### src/rtl/aes_round_ctrl.sv
// ============================================================================
// Module      : aes_round_ctrl
// Description : Iterative AES encryption sequencer. Holds the 128-bit cipher
//               state and the round counter, steps an external round-function
//               datapath once per cycle, requests round keys by index from an
//               external key store, and applies AddRoundKey on every state
//               update. Blocks enter and leave over valid/ready handshakes.
// Revision    : 1.0 - initial release
// ----------------------------------------------------------------------------
// Parameters
//   NR         number of rounds (10, 12 or 14 for AES-128/192/256)
//   KIW        width of the round-key index
// Ports
//   clk        system clock, rising edge
//   rst        synchronous active-high reset
//   in_valid   plaintext block valid
//   in_ready   controller can accept a block (IDLE only)
//   data_in    plaintext block
//   out_valid  ciphertext valid (DONE only)
//   out_ready  downstream accepts ciphertext
//   data_out   ciphertext, always the state register
//   key_idx    round-key index requested this cycle
//   round_key  key for key_idx, combinational from the key store
//   rf_in      state presented to the round function (state register)
//   rf_last    final round: round function must skip MixColumns
//   rf_out     round-function result, combinational
//   busy       controller is not IDLE
// Build option
//   AES_CTRL_ABORT_EN  adds input 'abort': in ROUND or DONE it discards the
//                      block, clears state and counter and returns to IDLE.
//                      rst takes priority over abort.
// ============================================================================

`default_nettype none

module aes_round_ctrl #(
    parameter int NR  = 10,
    parameter int KIW = 4
) (
    input  logic             clk,
    input  logic             rst,
`ifdef AES_CTRL_ABORT_EN
    input  logic             abort,
`endif
    input  logic             in_valid,
    output logic             in_ready,
    input  logic [127:0]     data_in,
    output logic             out_valid,
    input  logic             out_ready,
    output logic [127:0]     data_out,
    output logic [KIW-1:0]   key_idx,
    input  logic [127:0]     round_key,
    output logic [127:0]     rf_in,
    output logic             rf_last,
    input  logic [127:0]     rf_out,
    output logic             busy
);

    // ------------------------------------------------------------------------
    // Constants and state encoding
    // ------------------------------------------------------------------------
    localparam logic [KIW-1:0] c_cnt_zero   = '0;
    localparam logic [KIW-1:0] c_cnt_one    = KIW'(1);
    localparam logic [KIW-1:0] c_last_round = KIW'(NR);

    typedef enum logic [1:0] {
        ST_IDLE  = 2'd0,
        ST_ROUND = 2'd1,
        ST_DONE  = 2'd2
    } state_e;

    // ------------------------------------------------------------------------
    // Registers and their next-state values
    // ------------------------------------------------------------------------
    state_e           r_state_q;
    state_e           w_state_d;
    logic [127:0]     r_data_q;
    logic [127:0]     w_data_d;
    logic [KIW-1:0]   r_cnt_q;
    logic [KIW-1:0]   w_cnt_d;

    logic             w_abort;
    logic             w_last_round;

`ifdef AES_CTRL_ABORT_EN
    assign w_abort = abort;
`else
    assign w_abort = 1'b0;
`endif

    assign w_last_round = (r_cnt_q == c_last_round);

    // ------------------------------------------------------------------------
    // State register
    // ------------------------------------------------------------------------
    always_ff @(posedge clk) begin
        if (rst) begin
            r_state_q <= ST_IDLE;
            r_data_q  <= '0;
            r_cnt_q   <= c_cnt_zero;
        end else begin
            r_state_q <= w_state_d;
            r_data_q  <= w_data_d;
            r_cnt_q   <= w_cnt_d;
        end
    end

    // ------------------------------------------------------------------------
    // Next-state and output logic
    // ------------------------------------------------------------------------
    always_comb begin
        w_state_d = r_state_q;
        w_data_d  = r_data_q;
        w_cnt_d   = r_cnt_q;
        in_ready  = 1'b0;
        out_valid = 1'b0;
        key_idx   = c_cnt_zero;
        rf_last   = 1'b0;

        case (r_state_q)
            ST_IDLE: begin
                // in_ready is masked during reset so no block can be
                // handshaked on an edge that discards it.
                in_ready = !rst;
                key_idx  = c_cnt_zero;
                if (in_valid) begin
                    // Initial AddRoundKey with round key 0.
                    w_data_d  = data_in ^ round_key;
                    w_cnt_d   = c_cnt_one;
                    w_state_d = ST_ROUND;
                end
            end

            ST_ROUND: begin
                key_idx  = r_cnt_q;
                rf_last  = w_last_round;
                w_data_d = rf_out ^ round_key;
                if (w_last_round) begin
                    // Counter parks at NR; it is cleared on the output
                    // handshake so key_idx never wraps.
                    w_state_d = ST_DONE;
                end else begin
                    w_cnt_d = r_cnt_q + c_cnt_one;
                end
            end

            ST_DONE: begin
                // An abort in this cycle kills the block, so ciphertext is
                // not offered on the edge that discards it.
                out_valid = !rst && !w_abort;
                if (out_ready) begin
                    w_state_d = ST_IDLE;
                    w_cnt_d   = c_cnt_zero;
                end
            end

            default: begin
                w_state_d = ST_IDLE;
                w_cnt_d   = c_cnt_zero;
            end
        endcase

        // Abort overrides all in-flight progress; in IDLE it is a no-op.
        if (w_abort && (r_state_q != ST_IDLE)) begin
            w_state_d = ST_IDLE;
            w_data_d  = '0;
            w_cnt_d   = c_cnt_zero;
        end
    end

    // ------------------------------------------------------------------------
    // Direct outputs
    // ------------------------------------------------------------------------
    assign data_out = r_data_q;
    assign rf_in    = r_data_q;
    assign busy     = (r_state_q != ST_IDLE);

endmodule

`default_nettype wire

### config.mk
export PLATFORM = asap7
export DESIGN_NAME = aes_round_ctrl
export DESIGN_NICKNAME = d
export VERILOG_FILES = /design/src/rtl/aes_round_ctrl.sv
export SDC_FILE = /design/constraint.sdc
export NUM_CORES = 1
export LEC_CHECK = 0
export BUFFER_PORTS_ARGS = -buffer_cell BUFx2_ASAP7_75t_R
export CORE_MARGIN = 1
export CORE_UTILIZATION = 30
export CORNER = BC
export CTS_CLUSTER_DIAMETER = 10
export DETAILED_ROUTE_END_ITERATION = 8
export MAX_ROUTING_LAYER = M5
export PLACE_DENSITY_LB_ADDON = 0.08
export RECOVER_POWER = 100
export REMOVE_ABC_BUFFERS = 1
export SYNTH_ARGS = -nofsm -noshare
export SYNTH_HDL_FRONTEND = slang
export SYNTH_SLANG_ARGS = --single-unit
export TNS_END_PERCENT = 50
### constraint.sdc
# times in ps, capacitances in fF
create_clock -name clk -period 160 [get_ports clk]
set_input_delay 48 -clock clk [delete_from_list [all_inputs] [get_ports clk]]
set_output_delay 48 -clock clk [all_outputs]
set_load 5 [all_outputs]
Word level (Yosys, flattened, before mapping)
Cells that the tools add are included.

$add $sub $neg: 1. Equality and inequality tests: 7. Muxes and demuxes: 14. Bitwise logic cells: 2. Reductions and logical operators: 7.

Operators with widths (count): case mux 128 bit (2 select lines) (1); bitwise XOR 128 bit (2); 2-to-1 mux 128 bit (1); 2-to-1 mux 4 bit (4); case mux 4 bit (3 select lines) (1); inequality test 2 bit (second input constant) (4); 2-to-1 mux 2 bit (3); case mux 2 bit (3 select lines) (1); AND reduction 3 bit (2); adder 4 x 1 -> 4 bit (second input constant) (1); == test 4 bit (second input constant) (1); nonzero test 2 bit (2); 2-to-1 mux 1 bit (3); == test 2 x 1 -> 1 bit (second input constant) (1); == test 2 bit (second input constant) (1); zero test 2 bit (1); AND reduction 2 bit (1); zero test 1 bit (1).

Flip-flop bits (word level): 134. Input bits: 388. Output and inout port bits: 264. Word-level logic and storage cells: 34.

Logic depth before layout (Yosys ltp)
Gate-level depths: netlist (run 1).

Depth in word-level cells: 3. Mapped depth: 7. Gate-level depth less buffers: 4.

Worst setup path after synthesis (run 1)
OpenSTA, ideal clock, no wires.

Path type: register to output. Start point: register r_state_q[1]. End point: output in_ready. Arrival time: 138.4 ps. Data required time: 112.0 ps. Slack: -26.4 ps. Stages on the path, launching flop included: 5. Path buffers: 2. Cell sequence: DFFHQNx1 BUFx3 BUFx4f NAND2x1 NOR2x1.

Word-level cells in the longest chain between the ends: 2.

RTL lines: start, declared (RTL line 75) `state_e r_state_q;`; start signal, assigned (RTL line 102) `r_state_q <= w_state_d;`; zero test 2 bit (RTL line 120) `case (r_state_q)`; 2-to-1 mux 1 bit (RTL line 120); end, declared (RTL line 46) `output logic in_ready,`.

No other way between the ends.

Final worst setup path (run 1)
Start point: register r_state_q[0]. End point: output key_idx[3].

Word-level cells in the longest chain between the ends: 2.

RTL lines: == test 2 x 1 -> 1 bit (RTL line 120); 2-to-1 mux 4 bit (RTL line 120); end, declared (RTL line 51) `output logic [KIW-1:0] key_idx,`.

No other way between the ends.

==> reports/results.ini, run 1 <==
[status]
status = complete, but fails checks
violations = negative setup slack

[sta]
skew_ps = 3.53
whs_ps = 5.28
fin_setup_tns_ps = -10007
period_share_pct = 145
finalHoldViolations = 0
slew_headroom_pct = 81.7
finalWorstSetupSlack_ps = -72.3
tightestPinTransition_ps = 58.5
setup_viol = 398
final_max_slew_viol_count = 0
fmax_mhz = 4300
final.min_clock_period_ps = 232
rsz0062_at_grt = true

[placement]
pre_cts_ws_ps = -22.6
io_buffers = 651
gp_congestion = 0.622
post-dp-hpwl_um = 4130

[detailed_routing]
wl_per_cell_um = 2.81
drt_wl_total_um = 5370
drtAntennaViolNets = 0
drt_iter0_markers = 269
vias = 13900
drcViolationCount = 0
viasPerCell = 7.29
dr.pass1.iters = 4

[cts]
clk_pin_slew_ps = 13
cts-buffers-inserted = 17
clock_latency_ps = 63
cts_tree = built
h-tree-depth = 4
cts_buffer_depth = 2
cts.sinks = 134
cts_root_buf = BUFx4

[finish]
fin_util_pct = 47.6
layout-drive-gt1-share_pct = 64.7
regArea_um2 = 39.1
diodes = 0
fill_cells = 2378
syn2layout_area_growth_pct = 56.0
multi_input_area_um2 = 71.0
nets = 2128

[floorplan]
design.die.area_um2 = 534
chipWidth_um = 23.1
die_h_um = 23.1
initial_utilization_pct = 30.5
fp-row-count = 77
pin_count = 652
core_um2 = 438

[synthesis]
synthFlopType = DFFHQNx1
synth_async_sr_flop_share_pct = 0
synth_seq_cells = 134
syn_inst = 1161
synthDistinctLibCells = 25
avgSynthCellArea_um2 = 0.115
yosys_warnings = 1
synth_top_cell_area_share_pct = 29.2
synth.yosys.seq_area_share_pct = 29.2
yosysTopAreaCell = DFFHQNx1
synth_area_leaders = DFFHQNx1, AO32x1, OAI21x1
netlist_area_um2 = 134

[power]
seqPwrFrac_pct = 26.7
p_leak_nw = 150
p_switching_mw = 1.93
power_density_mw_per_mm2 = 27900
p_total_mw = 5.81
ir_drop_mv = 9.65
clkPwrFrac_pct = 27.8
sw_frac_of_total_pct = 33.2
p_int_mw = 3.88
comb_power_share_pct = 45.5

[worst_hold_path]
min_delay_worst_endpoint = data_out[111]$_SDFFE_PP0P_
hp-start = round_key[111]
hold_depth = 3
hold_class = input pin to register

[setup_path]
worstReg2RegEnd = data_out[11]$_SDFFE_PP0P_
r2r_cells = 9
crit_path_max_fanout = 4
end_kind = output pin
crit_type = register to output pin
ff2ff_setup_slack_ps = -49
r2r_start = r_state_q[0]$_SDFFE_PP0P_
startpoint_type = register
crit_arrival_ps = 184
required_ps = 112

[global_routing]
track_usage_pct = 14.6
grt_max_degree = 34
grt_pass1_vias = 13100
grt_remaining_overflow = 0
grt_pass1_wl_um = 7450

[flow_run]
drv_cap = 0

## cells in the mapped netlist (3+ instances only)
| library cell | number |
|---|---|
| AND2x2 | 4 |
| AND3x1 | 74 |
| AND3x2 | 60 |
| AO21x1 | 4 |
| AO32x1 | 129 |
| BUFx12f | 8 |
| BUFx2 | 158 |
| BUFx3 | 34 |
| BUFx6f | 13 |
| DFFHQNx1 | 134 |
| INVx1 | 133 |
| NOR2x1 | 3 |
| OA211x2 | 4 |
| OA21x2 | 132 |
| OAI21x1 | 128 |
| OR3x1 | 130 |
## critical path, stage by stage, from the launching register on
cell and delay, ps:
DFFHQNx3 57, INVx5 11, BUFx3 14, AND3x1 18, BUFx3 17
## placed cells by master, fill, tap and decap left out, types with 65 or more instances in the layout
master / synthesis / final
BUFx2: 158 / 392
BUFx6f: 13 / 224
OA21x2: 132 / 132
DFFHQNx1: 134 / 132
OR3x1: 130 / 130
AO32x1: 129 / 129
OAI21x1: 128 / 128
BUFx3: 34 / 126
INVx2: 2 / 112
AND3x1: 74 / 65
## layout make-up
| class | count | area share [%] |
|---|---|---|
| timing repair buffer | 775 | 38.3 |
| tap | 154 | 2.15 |
| clock inverter | 1 | 0.0350 |
| multi-input combinational | 676 | 34.0 |
| clock buffer | 31 | 2.97 |
| inverter | 136 | 3.70 |
| sequential | 134 | 18.8 |
## sequential cells by signal (all words and copies together) (netlist names)
name and cells:
r_cnt_q 4, r_state_q 2, data_out 128
## through the flow
step | instances | cell area [um^2]
after detailed placement | 1831 | 176
final | 1907 | 208
after floorplan | 946 | 115
after global routing | 1907 | 208
after CTS | 1876 | 200
after global placement | 1831 | 176
## cells by family (layout without fill, tap and decap cells)
| group | Yosys count | count (layout) | synth area share (%) |
|---|---|---|---|
| DFF | 134 | 134 | 29.2 |
| AOI/OAI and AO/OA | 398 | 398 | 33.2 |
| buffers and inverters | 351 | 943 | 18.5 |
| and+or+nand+nor | 278 | 278 | 19.0 |
## worst max path at each step
stage / end / from
after global placement: data_out[126]$_SDFFE_PP0P_ / r_state_q[1]$_SDFFE_PP0P_
after global routing: out_valid / r_state_q[0]$_SDFFE_PP0P_
final: key_idx[3] / r_state_q[0]$_SDFFE_PP0P_
after detailed placement: data_out[31]$_SDFFE_PP0P_ / r_state_q[0]$_SDFFE_PP0P_
after CTS: rf_last / r_state_q[1]$_SDFFE_PP0P_
after floorplan: data_out[0]$_SDFFE_PP0P_ / r_state_q[1]$_SDFFE_PP0P_
## layer usage
| layer | wire length, um | up-vias | global-route usage, % |
|---|---|---|---|
| M1 | - | 5233 | - |
| M2 | 1930 | 7113 | 23.6 |
| M3 | 2220 | 1142 | 19.5 |
| M4 | 712 | 406 | 6.36 |
| M5 | 514 | 0 | 6.49 |
| M6 | 0 | 0 | - |
| M7 | 0 | - | - |
## power groups by stage
stage | clock network, mW | logic, mW | registers [mW]
after floorplan | 0 | 1.30 | 1.61
after global placement | 0 | 2.11 | 1.56
after detailed placement | 0 | 2.12 | 1.56
after CTS | 1.64 | 2.52 | 1.55
after global routing | 1.68 | 2.73 | 1.56
final | 1.62 | 2.64 | 1.55
## repair_timing
| action | CTS | global route |
|---|---|---|
| cloned | 0 | 24 |
| pin swaps | 28 | 17 |
| hold buffers | 0 | 0 |
| setup buffers | 13 | 7 |
| endpoints found under the setup margin | 395 | 398 |
| resized for setup | 729 | 113 |
No activity file was read; power rests on OpenSTA's default activity.
==> run 2: changes to the inputs <==
--- a/config.mk
+++ b/config.mk
@@ -12,9 +12,7 @@
 export CTS_CLUSTER_DIAMETER = 10
 export DETAILED_ROUTE_END_ITERATION = 8
 export MAX_ROUTING_LAYER = M5
-export PLACE_DENSITY_LB_ADDON = 0.08
 export RECOVER_POWER = 100
-export REMOVE_ABC_BUFFERS = 1
 export SYNTH_ARGS = -nofsm -noshare
 export SYNTH_HDL_FRONTEND = slang
 export SYNTH_SLANG_ARGS = --single-unit
==> run 2 against run 1 <==
Effect of this change: the run still ends with negative setup slack unresolved; fmax shrank 2.6%; hold slack improved by 0.24 ps; register-to-register slack got worse by 10 ps; global-route usage decreased by 0.36 points; sequential cell count unchanged; clock power decreased by 9.9%; clock skew rose by 0.34 ps; cell count rose by 2.6%; via count increased by 2.9%; count of clock-buffer cells in the layout grew 1; critical endpoint is now rf_last.
==> reports/results.ini, run 2 (synthesis gave the netlist of run 1 again) <==
[setup_path]
required_ps = 112  ; about the same
crit_arrival_ps = 190  ; +6 ps
end_kind = output pin
crit_top_cell = AND2x4
crit_path_max_fanout = 7  ; +3
max_stage_delay_ps = 62  ; +5 ps
critPathSlowestCell = DFFHQNx3
crit_type = register to output pin
startpoint_type = register
critical_path.cell_chain = BUFx12f, AND2x4, AND2x4, BUFx6f

[finish]
nets = 2178  ; +2.3%
syn2layout_area_growth_pct = 59.4
largest_reg_flops = 128  ; unchanged
fill_cells = 2144  ; -9.8%
multi_input_area_um2 = 71.7  ; +1.0%
regArea_um2 = 39.1  ; unchanged
mostFrequentLayoutCell = BUFx2
layout-drive-gt1-share_pct = 65.3  ; +0.59 points
fin_util_pct = 48.7  ; +1.0 points
diodes = 0  ; unchanged
layout_common_cells = BUFx2, BUFx6f, OA21x2, DFFHQNx1, OR3x1

[floorplan]
fp-row-count = 77  ; unchanged
pin_count = 652  ; unchanged
die_h_um = 23.1  ; unchanged
core_um2 = 438  ; unchanged
chipWidth_um = 23.1  ; unchanged
design.die.area_um2 = 534  ; unchanged
initial_utilization_pct = 30.5  ; unchanged

[sta]
fmax_mhz = 4190  ; -2.6%
tightestPinTransition_ps = 50.9  ; -7.52 ps
finalWorstSetupSlack_ps = -78.5  ; -6.20 ps
slew_headroom_pct = 84.1  ; +2.3 points
rsz0062_at_grt = true
skew_ps = 3.86  ; +0.336 ps
finalHoldViolations = 0  ; unchanged
final.min_clock_period_ps = 238  ; +6.20 ps
setup_viol = 398  ; unchanged
period_share_pct = 149  ; +3.9 points
final_max_slew_viol_count = 0  ; unchanged

[global_routing]
track_usage_pct = 14.3  ; -0.36 points
grt_max_degree = 38  ; +12%
grt_pass1_vias = 13200  ; +1.1%
grt_remaining_overflow = 0  ; unchanged
grt_pass1_wl_um = 7320  ; -1.6%

[status]
status = complete, but fails checks
violations = negative setup slack

[placement]
gp_congestion = 0.646  ; +3.7%
io_buffers = 651  ; unchanged
post-dp-hpwl_um = 4060  ; -1.8%

[cts]
h-tree-depth = 4  ; unchanged
cts.sinks = 134  ; unchanged
cts_root_buf = BUFx4
cts_tree = built
clk_pin_slew_ps = 12  ; about the same
cts-buffers-inserted = 17  ; unchanged
cts_buffer_depth = 2  ; unchanged
clock_latency_ps = 64  ; about the same

[detailed_routing]
drt_iter0_markers = 201  ; -25%
drtAntennaViolNets = 0  ; unchanged
dr.pass1.iters = 4  ; unchanged
viasPerCell = 7.31  ; +0.26%
drcViolationCount = 0  ; unchanged
drt_wl_total_um = 5380  ; +0.15%
wl_per_cell_um = 2.75  ; -2.4%
vias = 14300  ; +2.9%

[power]
p_total_mw = 5.73  ; -1.5%
power_density_mw_per_mm2 = 26900  ; -3.6%
p_leak_nw = 154  ; +2.9%
ir_drop_mv = 8.94  ; -7.3%

[synthesis]
mappedNetlistNets = 1549

[worst_hold_path]
hold_class = input pin to register

[flow_run]
drv_cap = 0  ; unchanged

## run 2: cell types whose count changed in the layout (fill, tap and decap cells not counted), sizes merged
cell / delta
BUF: +49
INV: -1
NOR2: +2
## run 2: final cells by class
| type | count | area share, % |
|---|---|---|
| clock buffer | 32 | 2.61 |
| inverter | 136 | 3.56 |
| multi-input combinational | 678 | 33.6 |
| sequential | 134 | 18.4 |
| tap | 154 | 2.11 |
| timing repair buffer | 823 | 39.7 |
## run 2: what timing repair did
item | 4_1_cts | 5_1_grt
endpoints found under the setup margin | 397 | 398
hold buffers | 5 | 27
hold endpoints to repair | 5 | 27
resized for setup | 662 | 215
gates cloned | 0 | 28
setup buffers | 9 | 23
pin swaps | 10 | 19
## run 2: metal layers
layer | track usage [%] | wire (um) | vias up
M2 | 22.4 | 1830 | 7340
M7 | - | 0 | -
M6 | - | 0 | 0
M4 | 5.93 | 750 | 359
M1 | - | - | 5335
M5 | 5.39 | 383 | 0
M3 | 20.5 | 2410 | 1262
## run 2: worst max-delay path, delay by kind of cell (launching register included)
kind	cells	cell delay [ps]
DFF	1	62
buffers and inverters	2	33
and+or+nand+nor	2	29
## run 2: path summary, 6_finish.rpt
check	depth (start not counted)	from	slack, ps	endpoint
hold / removal	3	round_key[115]	6	data_out[115]$_SDFFE_PP0P_
setup reg to reg	10	r_state_q[0]$_SDFFE_PP0P_	-59	data_out[1]$_SDFFE_PP0P_
setup / recovery	4	r_state_q[1]$_SDFFE_PP0P_	-78	rf_last
hold reg to reg	2	data_out[33]$_SDFFE_PP0P_	46	data_out[33]$_SDFFE_PP0P_
## run 2: power by group
part	internal, mW	switching [mW]
clock network	0.936	0.527
logic	1.38	1.33
registers	1.48	0.0709
total	3.80	1.93
## run 2: through the flow
step / setup TNS [ps] / setup slack, ps / std cells / hold slack [ps] / cell area, um^2
after floorplan: -119 / -7.33 / 1161 / 54.7 / 134
after global placement: -2342 / -22.2 / 1834 / 45.1 / 177
after detailed placement: -2573 / -26.6 / 1834 / 46.0 / 177
after CTS: -9863 / -82.7 / 1880 / 0.0470 / 198
after global routing: -15495 / -87.4 / 1957 / 0.0195 / 213
final: -12206 / -78.5 / 1957 / 5.51 / 213
==> run 3: changes to the inputs <==
--- a/config.mk
+++ b/config.mk
@@ -5,12 +5,13 @@
 export SDC_FILE = /design/constraint.sdc
 export NUM_CORES = 1
 export LEC_CHECK = 0
+export ABC_CLOCK_PERIOD_IN_PS = 160
 export BUFFER_PORTS_ARGS = -buffer_cell BUFx2_ASAP7_75t_R
-export CORE_MARGIN = 1
 export CORE_UTILIZATION = 30
 export CORNER = BC
 export CTS_CLUSTER_DIAMETER = 10
 export DETAILED_ROUTE_END_ITERATION = 8
+export HOLD_SLACK_MARGIN = 8.0
 export MAX_ROUTING_LAYER = M5
 export RECOVER_POWER = 100
 export SYNTH_ARGS = -nofsm -noshare
==> run 3 against run 2 <==
Effect of this change: highest routed layer unchanged; utilization increased by 0.81 points; critical path type unchanged; sequential cell count stayed put; global-route usage up 0.33 points; the run still ends with negative setup slack unresolved.
==> reports/results.ini, run 3 (synthesis gave the netlist of run 1 again) <==
[detailed_routing]
drt_iter0_markers = 255  ; +27%
drcViolationCount = 0  ; unchanged
wl_per_cell_um = 2.66  ; -3.3%
drt_wl_total_um = 5430  ; +0.91%
viasPerCell = 7.17  ; -1.8%
vias = 14700  ; +2.5%
dr.pass1.iters = 4  ; unchanged
drtAntennaViolNets = 0  ; unchanged

[global_routing]
grt_max_degree = 38  ; unchanged
track_usage_pct = 14.6  ; +0.33 points
grt_remaining_overflow = 0  ; unchanged
grt_pass1_wl_um = 7550  ; +3.1%
grt_pass1_vias = 13900  ; +5.3%

[setup_path]
path_buf_inv = 2  ; unchanged
critPathSlowestCell = DFFHQNx3
r2r_cells = 9  ; -1
critical_path.cell_chain = BUFx12f, AND2x4, AND2x4, BUFx6f
max_stage_delay_ps = 62  ; about the same
required_ps = 112  ; about the same
crit_top_cell = AND2x4
end_kind = output pin
crit_type = register to output pin
cp.depth = 4  ; unchanged
cpLargestDelayFamily = flip-flops
crit_path_max_fanout = 7  ; unchanged
startpoint_type = register
crit_arrival_ps = 190  ; about the same

[sta]
tightestPinTransition_ps = 51.0  ; +0.0529 ps
final_max_slew_viol_count = 0  ; unchanged
rsz0062_at_grt = true
setup_viol = 398  ; unchanged
whs_ps = 16.2  ; +10.7 ps
period_share_pct = 149  ; -0.21 points
skew_ps = 4.23  ; +0.369 ps
slew_headroom_pct = 84.1  ; about the same
finalHoldViolations = 0  ; unchanged
finalWorstSetupSlack_ps = -78.2  ; +0.330 ps
final.min_clock_period_ps = 238  ; -0.330 ps
fmax_mhz = 4200  ; +0.14%

[power]
ir_drop_mv = 8.96  ; +0.16%
power_density_mw_per_mm2 = 26500  ; -1.5%
comb_power_share_pct = 47.4  ; about the same
clkPwrFrac_pct = 25.5  ; about the same
p_int_mw = 3.80  ; about the same
p_switching_mw = 1.94  ; +0.32%
p_leak_nw = 155  ; +0.38%
sw_frac_of_total_pct = 33.8  ; +0.075 points
seqPwrFrac_pct = 27.1  ; about the same

[finish]
layout-drive-gt1-share_pct = 66.7  ; +1.4 points
syn2layout_area_growth_pct = 62.0
mostFrequentLayoutCell = BUFx2
nets = 2264  ; +3.9%
diodes = 0  ; unchanged
layout_common_cells = BUFx2, BUFx6f, OA21x2, DFFHQNx1, OR3x1
stdcell_count = 2043  ; +4.4%
largest_reg_flops = 128  ; unchanged

[placement]
gp_congestion = 0.646  ; unchanged
io_buffers = 651  ; unchanged
dp_cells = 1834  ; unchanged
post-dp-hpwl_um = 4060  ; unchanged

[worst_hold_path]
hold_class = input pin to register
hold_depth = 4  ; +1

[floorplan]
design.die.area_um2 = 534  ; unchanged
core_um2 = 438  ; unchanged
chipWidth_um = 23.1  ; unchanged
pin_count = 652  ; unchanged
die_h_um = 23.1  ; unchanged
initial_utilization_pct = 30.5  ; unchanged
fp-row-count = 77  ; unchanged

[cts]
cts-buffers-inserted = 17  ; unchanged
clk_pin_slew_ps = 12  ; about the same
cts_buffer_depth = 2  ; unchanged
h-tree-depth = 4  ; unchanged
clock_latency_ps = 65  ; about the same
cts.sinks = 134  ; unchanged
cts_root_buf = BUFx4
cts_tree = built

[status]
status = complete, but fails checks
violations = negative setup slack

[flow_run]
drv_cap = 0  ; unchanged

[synthesis]
mappedNetlistNets = 1549  ; unchanged

-- run 3: cell types whose count changed in the layout (fill, tap and decap cells not counted), sizes merged --
cell  previous run  this run
BUF            855       941
-- run 3: area by class of cell --
class / instances / area, um^2
timing repair buffer: 909 / 89.1
sequential: 134 / 39.1
clock buffer: 32 / 5.55
multi-input combinational: 678 / 70.8
tap: 154 / 4.49
fill: 2103 / 221
inverter: 136 / 7.61
-- run 3: layer usage --
metal  GRT usage, %  up-vias  routed length, um
M1                -     5507                  -
M2             22.7     7503               1830
M3             21.5     1282               2460
M4             5.62      366                748
M5             5.41        0                390
M6                -        0                  0
M7                -        -                  0
-- run 3: final timing paths --
kind | from | to | slack (ps)
setup / recovery | r_state_q[1]$_SDFFE_PP0P_ | rf_last | -78
hold / removal | round_key[92] | data_out[92]$_SDFFE_PP0P_ | 16
setup reg to reg | r_state_q[0]$_SDFFE_PP0P_ | data_out[74]$_SDFFE_PP0P_ | -53
hold reg to reg | data_out[33]$_SDFFE_PP0P_ | data_out[33]$_SDFFE_PP0P_ | 46
-- run 3: repair_timing --
item | 4_1_cts | 5_1_grt
cloned | 0 | 22
pin swaps | 10 | 10
gates resized for setup | 662 | 185
endpoints found under the setup margin | 397 | 398
setup buffers | 9 | 18
hold endpoints to repair | 128 | 0
hold buffers | 128 | 0
-- run 3: worst register-to-register path, stage by stage, from the launching register on --
cell and delay, ps:
DFFHQNx3 58, INVx5 11, BUFx6f 14, BUFx12f 13, OA21x2 26, BUFx6f 15
NOR2x2 17, BUFx3 21, BUFx6f 13, AO32x1 22
-- run 3: through the flow --
step	setup WS, ps	setup TNS [ps]	cell area [um^2]	util, %	total power, mW
after floorplan	-7.33	-119	134	-	3.12
after detailed placement	-26.6	-2573	177	40.4	3.68
after global routing	-87.3	-14091	217	49.5	5.89
after global placement	-22.2	-2342	177	40.4	3.67
final	-78.2	-10863	217	49.5	5.73
after CTS	-82.7	-9863	207	47.3	5.58
-- run 3: power groups by stage --
stage	sequential, mW	combinational, mW	clock [mW]
final	1.55	2.72	1.46
after global routing	1.56	2.80	1.53
after CTS	1.55	2.55	1.48
after detailed placement	1.56	2.12	0
after global placement	1.56	2.11	0
after floorplan	1.55	1.57	0
